$ cat src/rtl/seq_pkg.sv
// Shared definitions for the "1001"-framed serial link.
// The transmitter, the detector and their benches all use this package.
package seq_pkg;

    // Transmitter FSM states. PAR is entered only when the parity bit is built in.
    typedef enum logic [1:0] {
        IDLE = 2'd0,
        MARK = 2'd1,
        DATA = 2'd2,
        PAR  = 2'd3
    } state_t;

    // Start-of-frame marker, sent MSB-first.
    localparam logic [3:0] MARKER_DEF   = 4'b1001;
    localparam int         MARK_LEN_DEF = 4;

    // Larger of two integers, used for counter sizing.
    function automatic int max_int(input int a, input int b);
        return (a > b) ? a : b;
    endfunction

endpackage

$ cat src/rtl/seq_shift.sv
// Loadable MSB-first parallel-in / serial-out shift register.
// Optional parity (macro SEQ_TX_PARITY_EN): even parity of the loaded word,
// captured alongside the payload so it is ready after the last data bit.
module seq_shift #(
    parameter int WIDTH = 8
) (
    input  logic             clk,
    input  logic             rst,
    input  logic             load,
    input  logic             shift,
    input  logic [WIDTH-1:0] data_in,
`ifdef SEQ_TX_PARITY_EN
    output logic             parity,
`endif
    output logic             msb
);

    logic [WIDTH-1:0] sr_reg;

    // Load the payload on handshake, otherwise shift left with zero fill.
    always_ff @(posedge clk or posedge rst) begin
        if (rst) begin
            sr_reg <= '0;
        end else if (load) begin
            sr_reg <= data_in;
        end else if (shift) begin
            sr_reg <= sr_reg << 1;
        end
    end

    assign msb = sr_reg[WIDTH-1];

`ifdef SEQ_TX_PARITY_EN
    logic parity_reg;

    // Even parity of the whole payload, taken once at load time.
    always_ff @(posedge clk or posedge rst) begin
        if (rst) begin
            parity_reg <= 1'b0;
        end else if (load) begin
            parity_reg <= ^data_in;
        end
    end

    assign parity = parity_reg;
`endif

endmodule

$ cat src/rtl/seq_tx.sv
// Serial frame transmitter: marker (MSB-first), payload (MSB-first),
// then an optional even-parity bit when SEQ_TX_PARITY_EN is defined.
// The o, busy and done outputs are registered and change on the same edge
// as the state, so o carries the bit of the current state cycle.
// ready is combinational from the state register.
module seq_tx
    import seq_pkg::*;
#(
    parameter int                    WIDTH    = 8,
    parameter int                    MARK_LEN = MARK_LEN_DEF,
    parameter logic [MARK_LEN-1:0]   MARKER   = MARKER_DEF
) (
    input  logic             clk,
    input  logic             rst,
    input  logic [WIDTH-1:0] data_in,
    input  logic             valid,
    output logic             ready,
    output logic             o,
    output logic             busy,
    output logic             done
);

    // One counter serves both MARK and DATA; it is reloaded on every state
    // entry and each exit happens exactly at zero.
    localparam int            CW        = $clog2(max_int(MARK_LEN, WIDTH) + 1);
    localparam int            MW        = 1 << CW;
    localparam logic [CW-1:0] MARK_LAST = CW'(MARK_LEN - 1);
    localparam logic [CW-1:0] DATA_LAST = CW'(WIDTH - 1);
    // Marker zero-extended so it can be indexed directly by the counter.
    localparam logic [MW-1:0] MARKER_EXT = MW'(MARKER);

    state_t        state_reg, state_next;
    logic [CW-1:0] cnt_reg, cnt_next, cnt_dec;
    logic          o_reg, o_next;
    logic          busy_reg;
    logic          done_reg, done_next;
    logic          load, shift;
    logic          sr_msb;
`ifdef SEQ_TX_PARITY_EN
    logic          sr_parity;
`endif

    seq_shift #(
        .WIDTH(WIDTH)
    ) u_shift (
        .clk     (clk),
        .rst     (rst),
        .load    (load),
        .shift   (shift),
        .data_in (data_in),
`ifdef SEQ_TX_PARITY_EN
        .parity  (sr_parity),
`endif
        .msb     (sr_msb)
    );

    assign cnt_dec = cnt_reg - CW'(1);

    // State register, counter and registered outputs.
    always_ff @(posedge clk or posedge rst) begin
        if (rst) begin
            state_reg <= IDLE;
            cnt_reg   <= '0;
            o_reg     <= 1'b0;
            busy_reg  <= 1'b0;
            done_reg  <= 1'b0;
        end else begin
            state_reg <= state_next;
            cnt_reg   <= cnt_next;
            o_reg     <= o_next;
            busy_reg  <= (state_next != IDLE);
            done_reg  <= done_next;
        end
    end

    // Next-state decision; MARK and DATA leave on terminal count.
    always_comb begin
        state_next = state_reg;
        case (state_reg)
            IDLE: if (valid)          state_next = MARK;
            MARK: if (cnt_reg == '0)  state_next = DATA;
`ifdef SEQ_TX_PARITY_EN
            DATA: if (cnt_reg == '0)  state_next = PAR;
            PAR:                      state_next = IDLE;
`else
            DATA: if (cnt_reg == '0)  state_next = IDLE;
`endif
            default:                  state_next = IDLE;
        endcase
    end

    // Per-state outputs: bit to drive next, counter reload and shifter control.
    always_comb begin
        cnt_next  = cnt_reg;
        o_next    = 1'b0;
        done_next = 1'b0;
        load      = 1'b0;
        shift     = 1'b0;
        case (state_reg)
            IDLE: begin
                if (valid) begin
                    load     = 1'b1;
                    cnt_next = MARK_LAST;
                    o_next   = MARKER_EXT[MARK_LAST];
                end
            end
            MARK: begin
                if (cnt_reg == '0) begin
                    cnt_next = DATA_LAST;
                    o_next   = sr_msb;
                    shift    = 1'b1;
                end else begin
                    cnt_next = cnt_dec;
                    o_next   = MARKER_EXT[cnt_dec];
                end
            end
            DATA: begin
                if (cnt_reg == '0) begin
                    cnt_next  = '0;
`ifdef SEQ_TX_PARITY_EN
                    o_next    = sr_parity;
`else
                    done_next = 1'b1;
`endif
                end else begin
                    cnt_next = cnt_dec;
                    o_next   = sr_msb;
                    shift    = 1'b1;
                end
            end
            default: begin
                // PAR: last bit already on the line, frame completes here.
                cnt_next  = '0;
                done_next = 1'b1;
            end
        endcase
    end

    assign ready = (state_reg == IDLE) && !rst;
    assign o     = o_reg;
    assign busy  = busy_reg;
    assign done  = done_reg;

endmodule

$ cat config.mk
export PLATFORM = ihp-sg13g2
export DESIGN_NAME = seq_tx
export DESIGN_NICKNAME = d
export VERILOG_FILES = /design/src/rtl/seq_pkg.sv /design/src/rtl/seq_shift.sv /design/src/rtl/seq_tx.sv
export SDC_FILE = /design/constraint.sdc
export NUM_CORES = 1
export LEC_CHECK = 0
export ABC_AREA = 1
export BUFFER_PORTS_ARGS = -buffer_cell sg13g2_buf_4
export CAP_MARGIN = 30
export CELL_PAD_IN_SITES_DETAIL_PLACEMENT = 0
export CELL_PAD_IN_SITES_GLOBAL_PLACEMENT = 1
export CORE_AREA = 18 18 81 84
export CTS_CLUSTER_SIZE = 7
export DETAILED_ROUTE_END_ITERATION = 6
export DIE_AREA = 0 0 99 102
export PLACE_DENSITY = 0.83
export SYNTH_ARGS = -nofsm -noshare
export SYNTH_HDL_FRONTEND = slang
export SYNTH_SLANG_ARGS = --single-unit
$ cat constraint.sdc
create_clock -name clk -period 2.6 [get_ports clk]
set_clock_uncertainty 0.1 [all_clocks]
set_input_delay 0.52 -clock clk [delete_from_list [all_inputs] [get_ports clk]]
set_output_delay 0.52 -clock clk [all_outputs]
set_load 0.01 [all_outputs]
; ---- Word level (Yosys, flattened, before mapping)
; Memories as Yosys holds them, arrays and structs flattened.
; Index checks and enable logic that the tools add are counted.
[classes]
muxes = 20
n_addsub = 1
eq_ne = 3
n_lt_le_gt_ge = 1
n_reduce_logical = 7
[ops]
columns = cell, n
row1 = 8-bit 2-to-1 mux, 2
row2 = 4-bit 2-to-1 mux, 3
row3 = 4-bit case mux with 3 select lines, 1
row4 = 1-bit 2-to-1 mux, 7
row5 = 2-bit 2-to-1 mux, 3
row6 = 2-bit case mux with 3 select lines, 1
row7 = 4-bit by 5-bit less-than comparator with 1-bit output (second input constant), 1
row8 = 4-bit logical NOT, 1
row9 = 1-bit case mux with 2 select lines, 2
row10 = 2-bit nonzero test, 2
row11 = 4-bit by 1-bit subtractor with 4-bit output (second input constant), 1
row12 = 1-bit case mux with 3 select lines, 1
row13 = 2-bit by 1-bit equality test with 1-bit output (second input constant), 1
row14 = 2-bit equality test (second input constant), 1
row15 = 2-bit logical NOT, 1
row16 = 2-bit != test (second input constant), 1
row17 = 2-bit OR reduction, 1
row18 = 1-bit logical AND, 1
row19 = 1-bit logical NOT, 1
[totals]
n_memories = 1
out_inout_bits = 4
input_bits = 11
regBits = 17
mem_bits_ro = 16
[mem_list]
columns = memory, depth, word_bits, read_ports, rd_ports_with_merged_regs, wr, line_no
row1 = (no name shown), 16, 1, 1, 0, 0, seq_tx.sv:114  ; o_next = MARKER_EXT[cnt_dec];

; ---- Depth between registers and ports, before layout
; Gate-level depths: netlist of the first run.
[depth]
depth_word = 5
mapped_depth = 8
depth_no_buf = 8

; ---- Hierarchy
; Synthesis of the first run repeated with hierarchy kept, for this count alone.
[hier_totals]
cells_unflattened = 96
hier_area_um2 = 1489.6
[by_module_without_submodules]
columns = module, cells_each, area_per_inst_um2, n_inst
row1 = seq_tx, 53, 800.2, 1
row2 = seq_shift, 43, 689.5, 1

; ---- Worst setup path before layout of the first run
; OpenSTA, ideal clock, no wires.
[synth_path]
path_type = input-to-reg
from = in valid
to = reg u_shift.sr_reg[2]
stages = 7
slack_ns = 1.335
n_path_buf = 1
arrival_ns = 1.047
required_ns = 2.382
setup_time_ns = 0.118
path_cell_list = inv_1 nor2_2 inv_4 buf_4 o21ai_1 nand2_1 nand2_1
[synth_via]
elab_chain_len = 3
[synth_lines]
columns = item, line_no
row1 = "start, declared", seq_tx.sv:16  ; input logic valid,
row2 = 1-bit 2-to-1 mux (*), seq_tx.sv:101  ; if (valid) begin
row3 = 1-bit 2-to-1 mux (*), seq_tx.sv:99  ; case (state_reg)
row4 = 8-bit 2-to-1 mux or 2-bit nonzero test (tied branches), --
row5 = "end signal, assigned", seq_shift.sv:25  ; sr_reg <= data_in;
row6 = "end signal, assigned", seq_shift.sv:27  ; sr_reg <= sr_reg << 1;
row7 = "end, declared", seq_shift.sv:18  ; logic [WIDTH-1:0] sr_reg;
; Mark *: on every way between the ends. The rest lies on a longest branch, timed or not.
; A chain may end at the register's enable or synchronous reset.

; ---- Worst setup path after layout of the first run
[layout_path]
from = reg state_reg[1]
to = out ready
[layout_via]
elab_chain_len = 2
[layout_lines]
columns = item, line_no
row1 = "start, declared", seq_tx.sv:32  ; state_t state_reg, state_next;
row2 = "start signal, assigned", seq_tx.sv:68  ; state_reg <= state_next;
row3 = 2-bit logical NOT, seq_tx.sv:139  ; assign ready = (state_reg == IDLE) && !rst;
row4 = 1-bit logical AND, seq_tx.sv:139
row5 = "end, declared", seq_tx.sv:17  ; output logic ready,
; Every way passes these cells.

==> metrics.txt, run 1 <==
final WL=between 2000 and 2500 um; Slew Viols, Final=0; worst vdd ir=0.00297 V; Via density=5.28; share of cells above drive strength 1=20.6%; post-synthesis mux area share=under 10%; Area Overhead vs Synth=18.1%; pin count of the biggest net entering global routing=9; Yosys top cell by area=dfrbpq_1; Final Core Density=a little under half; Mapped Cells=100; post-synth top area share=53.8%; Routed Antenna Nets=0; Die Ht=just over 100 um; worst setup path start=state_reg[1]$_DFF_PP0_; setup bufs post-CTS=0; total gr overflow=0; IO buf count=14; WL Metal3=959 um; Largest register FFs=8; mapped cell area=1550 um^2; xor-xnor portion of the synthesized cell area=0.938%; syn_nets=111; Mean Syn Cell Area=15.5 um^2; drt first pass iters=4; clock sink count=17; number of global-route vias before repair=739; initial core utilization=38.6%; main combinational cell family by area after synthesis=simple AND/OR/NAND/NOR gates; Longest Clk Path Bufs=2; # setup viols final=0; f_max=between 600 and 700 MHz; Synth area leaders=dfrbpq_1 (54%), nand2_1 (10%), nand3_1 (6.4%), inv_1 (4.9%), o21ai_1 (4.1%); n_taps=0; Data arrival, critical path=0.83 ns; core box area=approximately 4000 um^2; die area=10100 um^2; sequential fraction of the synthesis area=53.8%; DRC Markers=0; type of destination of the critical path=output pin; #FFs+latches synth=17; vias post-DR=approximately 670; DRT iter0 DRCs=47; first-pass GRT wire length=4240 um; most common cell after layout, fill and taps aside=nand2_1; synth warn=1; TritonCTS buffer count=5; outcome=finished, final reports clean; routed length on Metal2=between 1000 and 1500 um; pins over their fanout limit=0; Worst Path Required=about 2.0 ns; Distinct cells, synth=19; post-synthesis compound-gate area fraction=around 6.7%; critical path class=reg2out; CTS root buf=buf_2; io pins=15; row count=17; Hold Crit Start=u_shift.sr_reg[7]$_DFFE_PP0P_; crit start category=flop; Max-slew headroom=91.1%; Nets=~140; CTS tree=done; most frequent cells in the layout=nand2_1 (22), inv_1 (17), dfrbpq_1 (17); DP HPWL=between 1500 and 2000 um; Avg WL per Cell=roughly 19 um; clock transition at the registers of the reported paths=0.05 ns; Skew-Pair Late Insertion Delay=between 0.15 and 0.2 ns; Metal4 WL=31 um; TNS Setup=0 ns; main flop type after synthesis=dfrbpq_1; Inserted Diodes=0; Total Routing Usage GR=4.03%; H-tree levels=2; Fin. Hold Viols=0; initial antenna violation count=0; power per cell area=529 nW/um^2; crit path time final=1.45 ns; Final Cycle Share=55.9%; Final GP Congestion=0.470; hold_buf cts=0; simple-gate area share of the yosys netlist=26.4%; Die W=between 90 and 100 um; slew of the pin with the lowest slew margin=0.224 ns; Pleak=approximately 0.14 uW; RSZ-0062 raised after global routing=no; CP Max Fanout=8; Max Cap Violations=0; Worst Hold Class=reg2reg; RR Startpoint=cnt_reg[0]$_DFFE_PP0P_; post-CTS sizing=0
## cell families (layout without fill, tap and decap cells)
logic type / count (synthesis) / count (layout)
flip-flops: 17 / 17
AND/OR/NAND/NOR: 49 / 49
XOR/XNOR: 1 / 1
multiplexers: 3 / 3
AO/OA/AOI/OAI: 11 / 11
buffers and inverters: 19 / 45
## worst max-delay path, stage by stage, from the launching register on
cell      delay [ns]
dfrbpq_1        0.21
inv_2           0.04
nand2_2         0.05
buf_1           0.14
nor2_1          0.08
buf_4           0.11
## final cells by class
| type | count | area (um^2) |
|---|---|---|
| timing repair buffer | 20 | 247 |
| multi-input combinational | 64 | 581 |
| inverter | 17 | 105 |
| clock buffer | 5 | 45.4 |
| sequential | 17 | 833 |
| fill | 252 | 2180 |
| clock inverter | 3 | 16.3 |
## final timing paths
check / slack (ns) / end / cells past startpoint
worst max-delay path: 1.15 / ready / 5
worst min-delay path: 0.21 / o$_DFF_PP0_ / 2
max in group asynchronous: 1.63 / u_shift.sr_reg[5]$_DFFE_PP0P_ / 3
min in group asynchronous: 0.49 / done$_DFF_PP0_ / 2
worst max register to register: 1.33 / u_shift.sr_reg[6]$_DFFE_PP0P_ / 7
worst min register to register: 0.21 / o$_DFF_PP0_ / 2
## through the flow
| stage | worst slack [ns] | hold WS [ns] | cell area (um^2) | total power [uW] | instances |
|---|---|---|---|---|---|
| 2_1_floorplan | 1.34 | 0.164 | 1550 | 781 | 100 |
| 3_3_place_gp | 1.06 | 0.185 | 1770 | 866 | 118 |
| 3_5_place_dp | 1.01 | 0.192 | 1770 | 873 | 118 |
| 4_1_cts | 1.13 | 0.206 | 1830 | 973 | 126 |
| 5_1_grt | 1.04 | 0.224 | 1830 | 1040 | 126 |
| 6_report | 1.15 | 0.205 | 1830 | 966 | 126 |
## report_power, final
group,switching (uW),internal [uW]
clock,58.0,41.5
combinational,183,141
sequential,37.4,505
total,279,687
## cells in the mapped netlist (2+ instances only)
| master | n |
|---|---|
| inv_1 | 14 |
| a21oi_1 | 2 |
| buf_4 | 2 |
| nor2b_1 | 2 |
| nand3_1 | 11 |
| nand2b_1 | 2 |
| mux2_1 | 3 |
| nand4_1 | 2 |
| a22oi_1 | 2 |
| nand2_2 | 2 |
| nand2_1 | 22 |
| inv_4 | 2 |
| o21ai_1 | 7 |
| nor2_2 | 2 |
| nor2_1 | 5 |
| dfrbpq_1 | 17 |
## metal layers
layer,up-vias,global-route usage [%],share of wire (%)
Metal4,0,0.0470,1.3
Metal5,-,0,0
Metal2,274,11.1,59
Metal3,8,5.50,39
Metal1,383,-,-
No activity file was read; power rests on OpenSTA's default activity.
==> run 2, diff against run 1 <==
--- a/config.mk
+++ b/config.mk
@@ -5,16 +5,15 @@
 export SDC_FILE = /design/constraint.sdc
 export NUM_CORES = 1
 export LEC_CHECK = 0
-export ABC_AREA = 1
+export ABC_AREA = 0
 export BUFFER_PORTS_ARGS = -buffer_cell sg13g2_buf_4
 export CAP_MARGIN = 30
 export CELL_PAD_IN_SITES_DETAIL_PLACEMENT = 0
 export CELL_PAD_IN_SITES_GLOBAL_PLACEMENT = 1
-export CORE_AREA = 18 18 81 84
+export CORE_UTILIZATION = 40
 export CTS_CLUSTER_SIZE = 7
 export DETAILED_ROUTE_END_ITERATION = 6
-export DIE_AREA = 0 0 99 102
-export PLACE_DENSITY = 0.83
+export PLACE_DENSITY = 0.84
 export SYNTH_ARGS = -nofsm -noshare
 export SYNTH_HDL_FRONTEND = slang
 export SYNTH_SLANG_ARGS = --single-unit
==> constraint.sdc (replaced) <==
create_clock -name clk -period 1.3 [get_ports clk]
set_clock_uncertainty 0.1 [all_clocks]
set_input_delay 0.26 -clock clk [delete_from_list [all_inputs] [get_ports clk]]
set_output_delay 0.26 -clock clk [all_outputs]
set_load 0.01 [all_outputs]
==> run 2 against run 1 <==
Sequential power up 110%. Combinational power up 110%. First-iteration DRC count down 6.4%. Cell count down 13%. Clock power up 100%. Die area down 5.7%. Routed wire length down 0.33%. Count of clock-buffer cells in the layout unchanged. Largest cell class unchanged. Largest power group unchanged. Highest routed layer unchanged.
==> metrics.txt, run 2 <==
outcome=finished, final reports clean; count leader, synth=dfrbpq_1; hold_buf cts=0 (unchanged); power per cell area=1080 nW/um^2 (+100%); sequential fraction of the synthesis area=53.1% (-0.69 points); # setup viols final=0 (unchanged); end of the worst hold path=u_shift.sr_reg[0]$_DFFE_PP0P_; xor-xnor portion of the synthesized cell area=0.926% (-0.012 points); pins over their fanout limit=0 (unchanged); DRC Markers=0 (unchanged); initial core utilization=41.9% (+3.3 points); Inserted Diodes=0 (unchanged); initial antenna violation count=0 (unchanged); total gr overflow=0 (unchanged); die area=9530 um^2 (-5.7%); post-synthesis mux area share=17.5% (+14 points); io pins=15 (unchanged); r2r setup slk=0.11 ns (-1.22 ns); Mapped Cells=82 (-18%); Avg WL per Cell=22.3 um (+15%); clock sink count=17 (unchanged); reg2reg path depth=5 (-2); setup slack after layout=0.106 ns (-1.04 ns); worst vdd ir=0.00386 V (+30%); Total Routing Usage GR=4.02% (-0.0043 points); crit path time final=between 1 and 1.5 ns; vias post-DR=617 (-7.2%); Max-slew headroom=92.2% (+1.1 points); Routed Antenna Nets=0 (unchanged); DP HPWL=1920 um (-1.3%); Fin. Hold Viols=0 (unchanged); Longest Clk Path Bufs=2 (unchanged); routed length on Metal2=1420 um (-2.0%); Metal4 WL=30 um (-3.2%); pin count of the biggest net entering global routing=9 (unchanged); Pleak=0.128 uW (-11%); drt first pass iters=4 (unchanged); share of cells above drive strength 1=22.0% (+1.4 points); core box area=3740 um^2 (-6.6%); f_max=837 MHz; Hold Crit Start=data_in[0]; Die W=97.6 um (-1.4%); Max Cap Violations=0 (unchanged); H-tree levels=2 (unchanged); #FFs+latches synth=17 (unchanged); RR Startpoint=cnt_reg[1]$_DFFE_PP0P_; Worst Hold Class=in2reg; CTS tree=done; IO buf count=14 (unchanged); number of global-route vias before repair=652 (-12%); clock transition at the registers of the reported paths=0.06 ns (about the same); Die Ht=97.6 um (-4.3%); Final GP Congestion=0.473 (+0.66%); TritonCTS buffer count=5 (unchanged); CTS root buf=buf_2; Final Cycle Share=91.9%; Critical R2R Capture=u_shift.sr_reg[5]$_DFFE_PP0P_; Data arrival, critical path=1.16 ns (+0.33 ns); mapped cell area=1570 um^2 (+1.3%); TNS Setup=0 ns (unchanged); simple-gate area share of the yosys netlist=11.1% (-15 points); row count=16 (-1); Via density=5.66 (+7.3%); syn_nets=93 (-16%); RSZ-0062 raised after global routing=no; most frequent cells in the layout=dfrbpq_1 (17), buf_4 (16), mux2_1 (14); Worst Path Required=1.27 ns (-0.71 ns); Synth area leaders=dfrbpq_1 (53%), mux2_1 (16%), o21ai_1 (6.4%), inv_1 (3.5%), buf_8 (3.0%); first-pass GRT wire length=3960 um (-6.6%); Largest register FFs=8 (unchanged); post-synthesis compound-gate area fraction=9.95% (+3.3 points); Skew-Pair Late Insertion Delay=0.19 ns (about the same); Post-synth top cells=dfrbpq_1 (17), mux2_1 (14), o21ai_1 (11); type of destination of the critical path=flop; synth warn=1 (unchanged); Nets=119 (-13%); Area Overhead vs Synth=18.1% (about the same); WL Metal3=982 um (+2.4%); Worst Hold Depth=3 (+1); slew of the pin with the lowest slew margin=0.196 ns (-0.0280 ns); main combinational cell family by area after synthesis=multiplexers; Distinct cells, synth=18 (-1); n_taps=0 (unchanged); final WL=2440 um (-0.33%); crit start category=flop; CP Max Fanout=8 (unchanged); post-synth top area share=53.1% (-0.69 points); Yosys top cell by area=dfrbpq_1; main flop type after synthesis=dfrbpq_1; DRT iter0 DRCs=44 (-6.4%); dpl ws=0.0790 ns (-0.927 ns); Slew Viols, Final=0 (unchanged); critical path class=reg2reg; most common cell after layout, fill and taps aside=dfrbpq_1; Mean Syn Cell Area=19.1 um^2 (+24%)
run 2: cell count changes after synthesis, sizes merged, moves of 2 or more:
cell   delta
inv       -7
o21ai     +4
nor2      -2
nand3     -8
mux2     +12
a21oi     +3
nand2    -22
buf       +2
nand4     -2
nor2b     -2
nor3      +3
run 2: final cells by class:
cell class,instances,area [um^2]
Multi-Input combinational cell,51,619
Sequential cell,17,833
Inverter,10,54.4
Timing Repair Buffer,23,283
Clock inverter,3,16.3
Fill cell,224,1890
Clock buffer,5,45.4
run 2: how the worst max path moves through the flow:
stage                      startpoint                       endpoint  slack, ns
6_report       cnt_reg[1]$_DFFE_PP0P_  u_shift.sr_reg[5]$_DFFE_PP0P_       0.11
5_1_grt        state_reg[0]$_DFF_PP0_                          ready      0.009
4_1_cts        cnt_reg[1]$_DFFE_PP0P_  u_shift.sr_reg[5]$_DFFE_PP0P_       0.07
3_5_place_dp   cnt_reg[1]$_DFFE_PP0P_  u_shift.sr_reg[6]$_DFFE_PP0P_       0.08
3_3_place_gp   cnt_reg[1]$_DFFE_PP0P_  u_shift.sr_reg[6]$_DFFE_PP0P_       0.11
2_1_floorplan  cnt_reg[0]$_DFFE_PP0P_  u_shift.sr_reg[7]$_DFFE_PP0P_       0.08
run 2: layer usage:
metal | global-route usage (%) | vias up | share of wire [%]
Metal4 | 0 | 0 | 1.2
Metal2 | 11.4 | 262 | 58
Metal1 | - | 346 | -
Metal3 | 5.48 | 9 | 40
Metal5 | 0 | - | 0
run 2: repair_timing:
item                       4_1_cts  5_1_grt
resized for setup                0        1
setup endpoints to repair        0        1
setup buffers                    0        0
run 2: metrics by stage:
stage | instances | hold slack (ns) | cell area (um^2) | power, uW | utilization (%)
after floorplan | 82 | 0.166 | 1570 | 1650 | -
after CTS | 109 | 0.141 | 1850 | 2010 | 49.3
after global routing | 109 | 0.130 | 1850 | 2120 | 49.4
after detailed placement | 101 | 0.187 | 1780 | 1810 | 47.6
after global placement | 101 | 0.179 | 1780 | 1790 | 47.6
final | 109 | 0.144 | 1850 | 2000 | 49.4
run 2: logic make-up (layout without fill, tap and decap cells):
group	after synthesis	after routing
and+or+nand+nor	18	18
AOI/OAI and AO/OA	17	17
DFF	17	17
muxes	15	15
buffers and inverters	14	41
xor gates and xnor gates	1	1
run 2: power by group:
group          switching (uW)  total, uW  internal (uW)
clock                     117        201           83.2
sequential               95.5       1120           1020
combinational             289        684            395
total                     502       2000           1500
run 2: critical path, stage by stage (launching register included):
cell,delay (ns)
dfrbpq_1,0.23
nor4_2,0.18
mux2_2,0.22
buf_4,0.11
mux2_1,0.13
mux2_1,0.11
==> run 3, diff against run 2 <==
--- a/config.mk
+++ b/config.mk
@@ -10,10 +10,11 @@
 export CAP_MARGIN = 30
 export CELL_PAD_IN_SITES_DETAIL_PLACEMENT = 0
 export CELL_PAD_IN_SITES_GLOBAL_PLACEMENT = 1
+export CORE_MARGIN = 24
 export CORE_UTILIZATION = 40
 export CTS_CLUSTER_SIZE = 7
 export DETAILED_ROUTE_END_ITERATION = 6
-export PLACE_DENSITY = 0.84
+export PLACE_DENSITY = 0.76
 export SYNTH_ARGS = -nofsm -noshare
 export SYNTH_HDL_FRONTEND = slang
 export SYNTH_SLANG_ARGS = --single-unit
==> run 3 against run 2 <==
Cell count grew 0.92%. Sequential power about the same. Cell area barely moved. Fmax grew 0.38%. Hold slack got worse by 0.0012 ns. Power fell by 0.27%. Core utilization increased by 2.9 points. Critical path type unchanged. Count of clock-buffer cells in the layout is the same. First-iteration DRC count is 18% lower. Highest routed layer unchanged. Non-clock buffer count grew 1. Global-route usage is 0.93 points lower.
==> metrics.txt, run 3 (synthesized netlist as in run 2, its figures left out) <==
RSZ-0062 raised after global routing=no; crit start category=flop; worst vdd ir=0.00570 V (+48%); type of destination of the critical path=flop; DP HPWL=1870 um (-2.6%); Area Overhead vs Synth=18.2% (about the same); Via density=5.62 (-0.75%); CTS tree=done; Data arrival, critical path=1.16 ns (about the same); most frequent cells in the layout=dfrbpq_1 (17), buf_4 (15), mux2_1 (14); post-CTS sizing=0 (unchanged); Worst Hold Class=in2reg; slowest library cell on the worst path=dfrbpq_1; row count=15 (-1); pins over their fanout limit=0 (unchanged); power per cell area=1080 nW/um^2 (-0.37%); Skew-Pair Late Insertion Delay=0.19 ns (about the same); CTS root buf=buf_2; setup bufs post-CTS=0 (unchanged); # setup viols final=0 (unchanged); total gr overflow=0 (unchanged); n_taps=0 (unchanged); most used cell, CP=mux2_1; crit-path cells=nor4_2 -> mux2_2 -> buf_4 -> mux2_1 -> mux2_1; outcome=finished, final reports clean; Largest register FFs=8 (unchanged); io pins=15 (unchanged); final WL=2380 um (-2.5%); TNS Setup=0 ns (unchanged); Nets=120 (+0.84%); DRT iter0 DRCs=36 (-18%); most common cell after layout, fill and taps aside=dfrbpq_1; Inserted Diodes=0 (unchanged); DRC Markers=0 (unchanged); CP Max Fanout=8 (unchanged); Routed Antenna Nets=0 (unchanged); hold_buf cts=0 (unchanged); vias post-DR=618 (+0.16%); die area=12200 um^2 (+28%); clock transition at the registers of the reported paths=0.06 ns (about the same); Final Cycle Share=91.5% (-0.35 points); slew of the pin with the lowest slew margin=0.225 ns (+0.0288 ns); number of global-route vias before repair=666 (+2.1%); pin count of the biggest net entering global routing=9 (unchanged); Pwr Total=2000 uW (-0.27%); Worst Path Required=1.27 ns (about the same); area of placed instances=1790 um^2 (+0.41%); design area=1850 um^2 (about the same); Largest stage delay, worst path=0.23 ns (about the same); core box area=3540 um^2 (-5.5%); TritonCTS buffer count=5 (unchanged); Fin. Hold Viols=0 (unchanged); Slew Viols, Final=0 (unchanged); IO buf count=14 (unchanged); Max-slew headroom=91.0% (-1.1 points); Final GP Congestion=0.483 (+2.1%); Die W=111 um (+13%); Total Routing Usage GR=3.09% (-0.93 points); crit path time final=1.19 ns (-0.00454 ns); share of cells above drive strength 1=21.8% (-0.20 points); clock sink count=17 (unchanged); drt first pass iters=4 (unchanged); critical path class=reg2reg; Avg WL per Cell=21.6 um (-3.4%); first-pass GRT wire length=3870 um (-2.4%); Longest Clk Path Bufs=2 (unchanged); Max Cap Violations=0 (unchanged); Die Ht=111 um (+13%); Pleak=0.114 uW (-11%); worst setup path start=cnt_reg[1]$_DFFE_PP0P_; RR Startpoint=cnt_reg[1]$_DFFE_PP0P_; H-tree levels=2 (unchanged); initial antenna violation count=0 (unchanged); Hold Crit Start=data_in[0]; initial core utilization=44.3% (+2.4 points); f_max=841 MHz (+0.38%)
## run 3: power by group
group | switching [uW] | internal, uW
registers | 91.1 | 1020
logic | 284 | 394
clock network | 122 | 83.3
## run 3: worst paths after layout
kind,endpoint,slack [ns],cells after the start
worst max-delay path,u_shift.sr_reg[2]$_DFFE_PP0P_,0.11,5
worst min-delay path,u_shift.sr_reg[0]$_DFFE_PP0P_,0.14,3
worst max register to register,u_shift.sr_reg[2]$_DFFE_PP0P_,0.11,5
worst min register to register,u_shift.sr_reg[0]$_DFFE_PP0P_,0.20,2
max in group asynchronous,u_shift.sr_reg[1]$_DFFE_PP0P_,0.62,3
min in group asynchronous,state_reg[0]$_DFF_PP0_,0.18,2
## run 3: critical path: cells and delay by family (launching register included)
family                 cells  cell delay, ns
DFF                        1            0.23
and+or+nand+nor            1            0.17
muxes                      3            0.46
buffers and inverters      1            0.11
## run 3: per-stage QoR
| stage | hold slack (ns) | setup WS, ns | instances | util, % |
|---|---|---|---|---|
| after floorplan | 0.166 | 0.0830 | 82 | - |
| after global placement | 0.181 | 0.148 | 102 | 50.6 |
| after detailed placement | 0.188 | 0.132 | 102 | 50.6 |
| after CTS | 0.138 | 0.104 | 110 | 52.4 |
| after global routing | 0.126 | 0.0406 | 110 | 52.4 |
| final | 0.143 | 0.110 | 110 | 52.4 |
## run 3: cell type report
class	instances	area [um^2]
fillers	211	1690
flip-flops and latches	17	833
multi-input cells	51	619
repair buffers	24	285
inverters	10	54.4
clock buffers	5	45.4
clock inverters	3	16.3
## run 3: layer usage
metal | track usage, % | wire (um) | up-vias
Metal4 | 0 | 31 | 0
Metal1 | - | - | 345
Metal2 | 7.49 | 1170 | 269
Metal3 | 5.13 | 1180 | 4
Metal5 | 0 | 0 | -
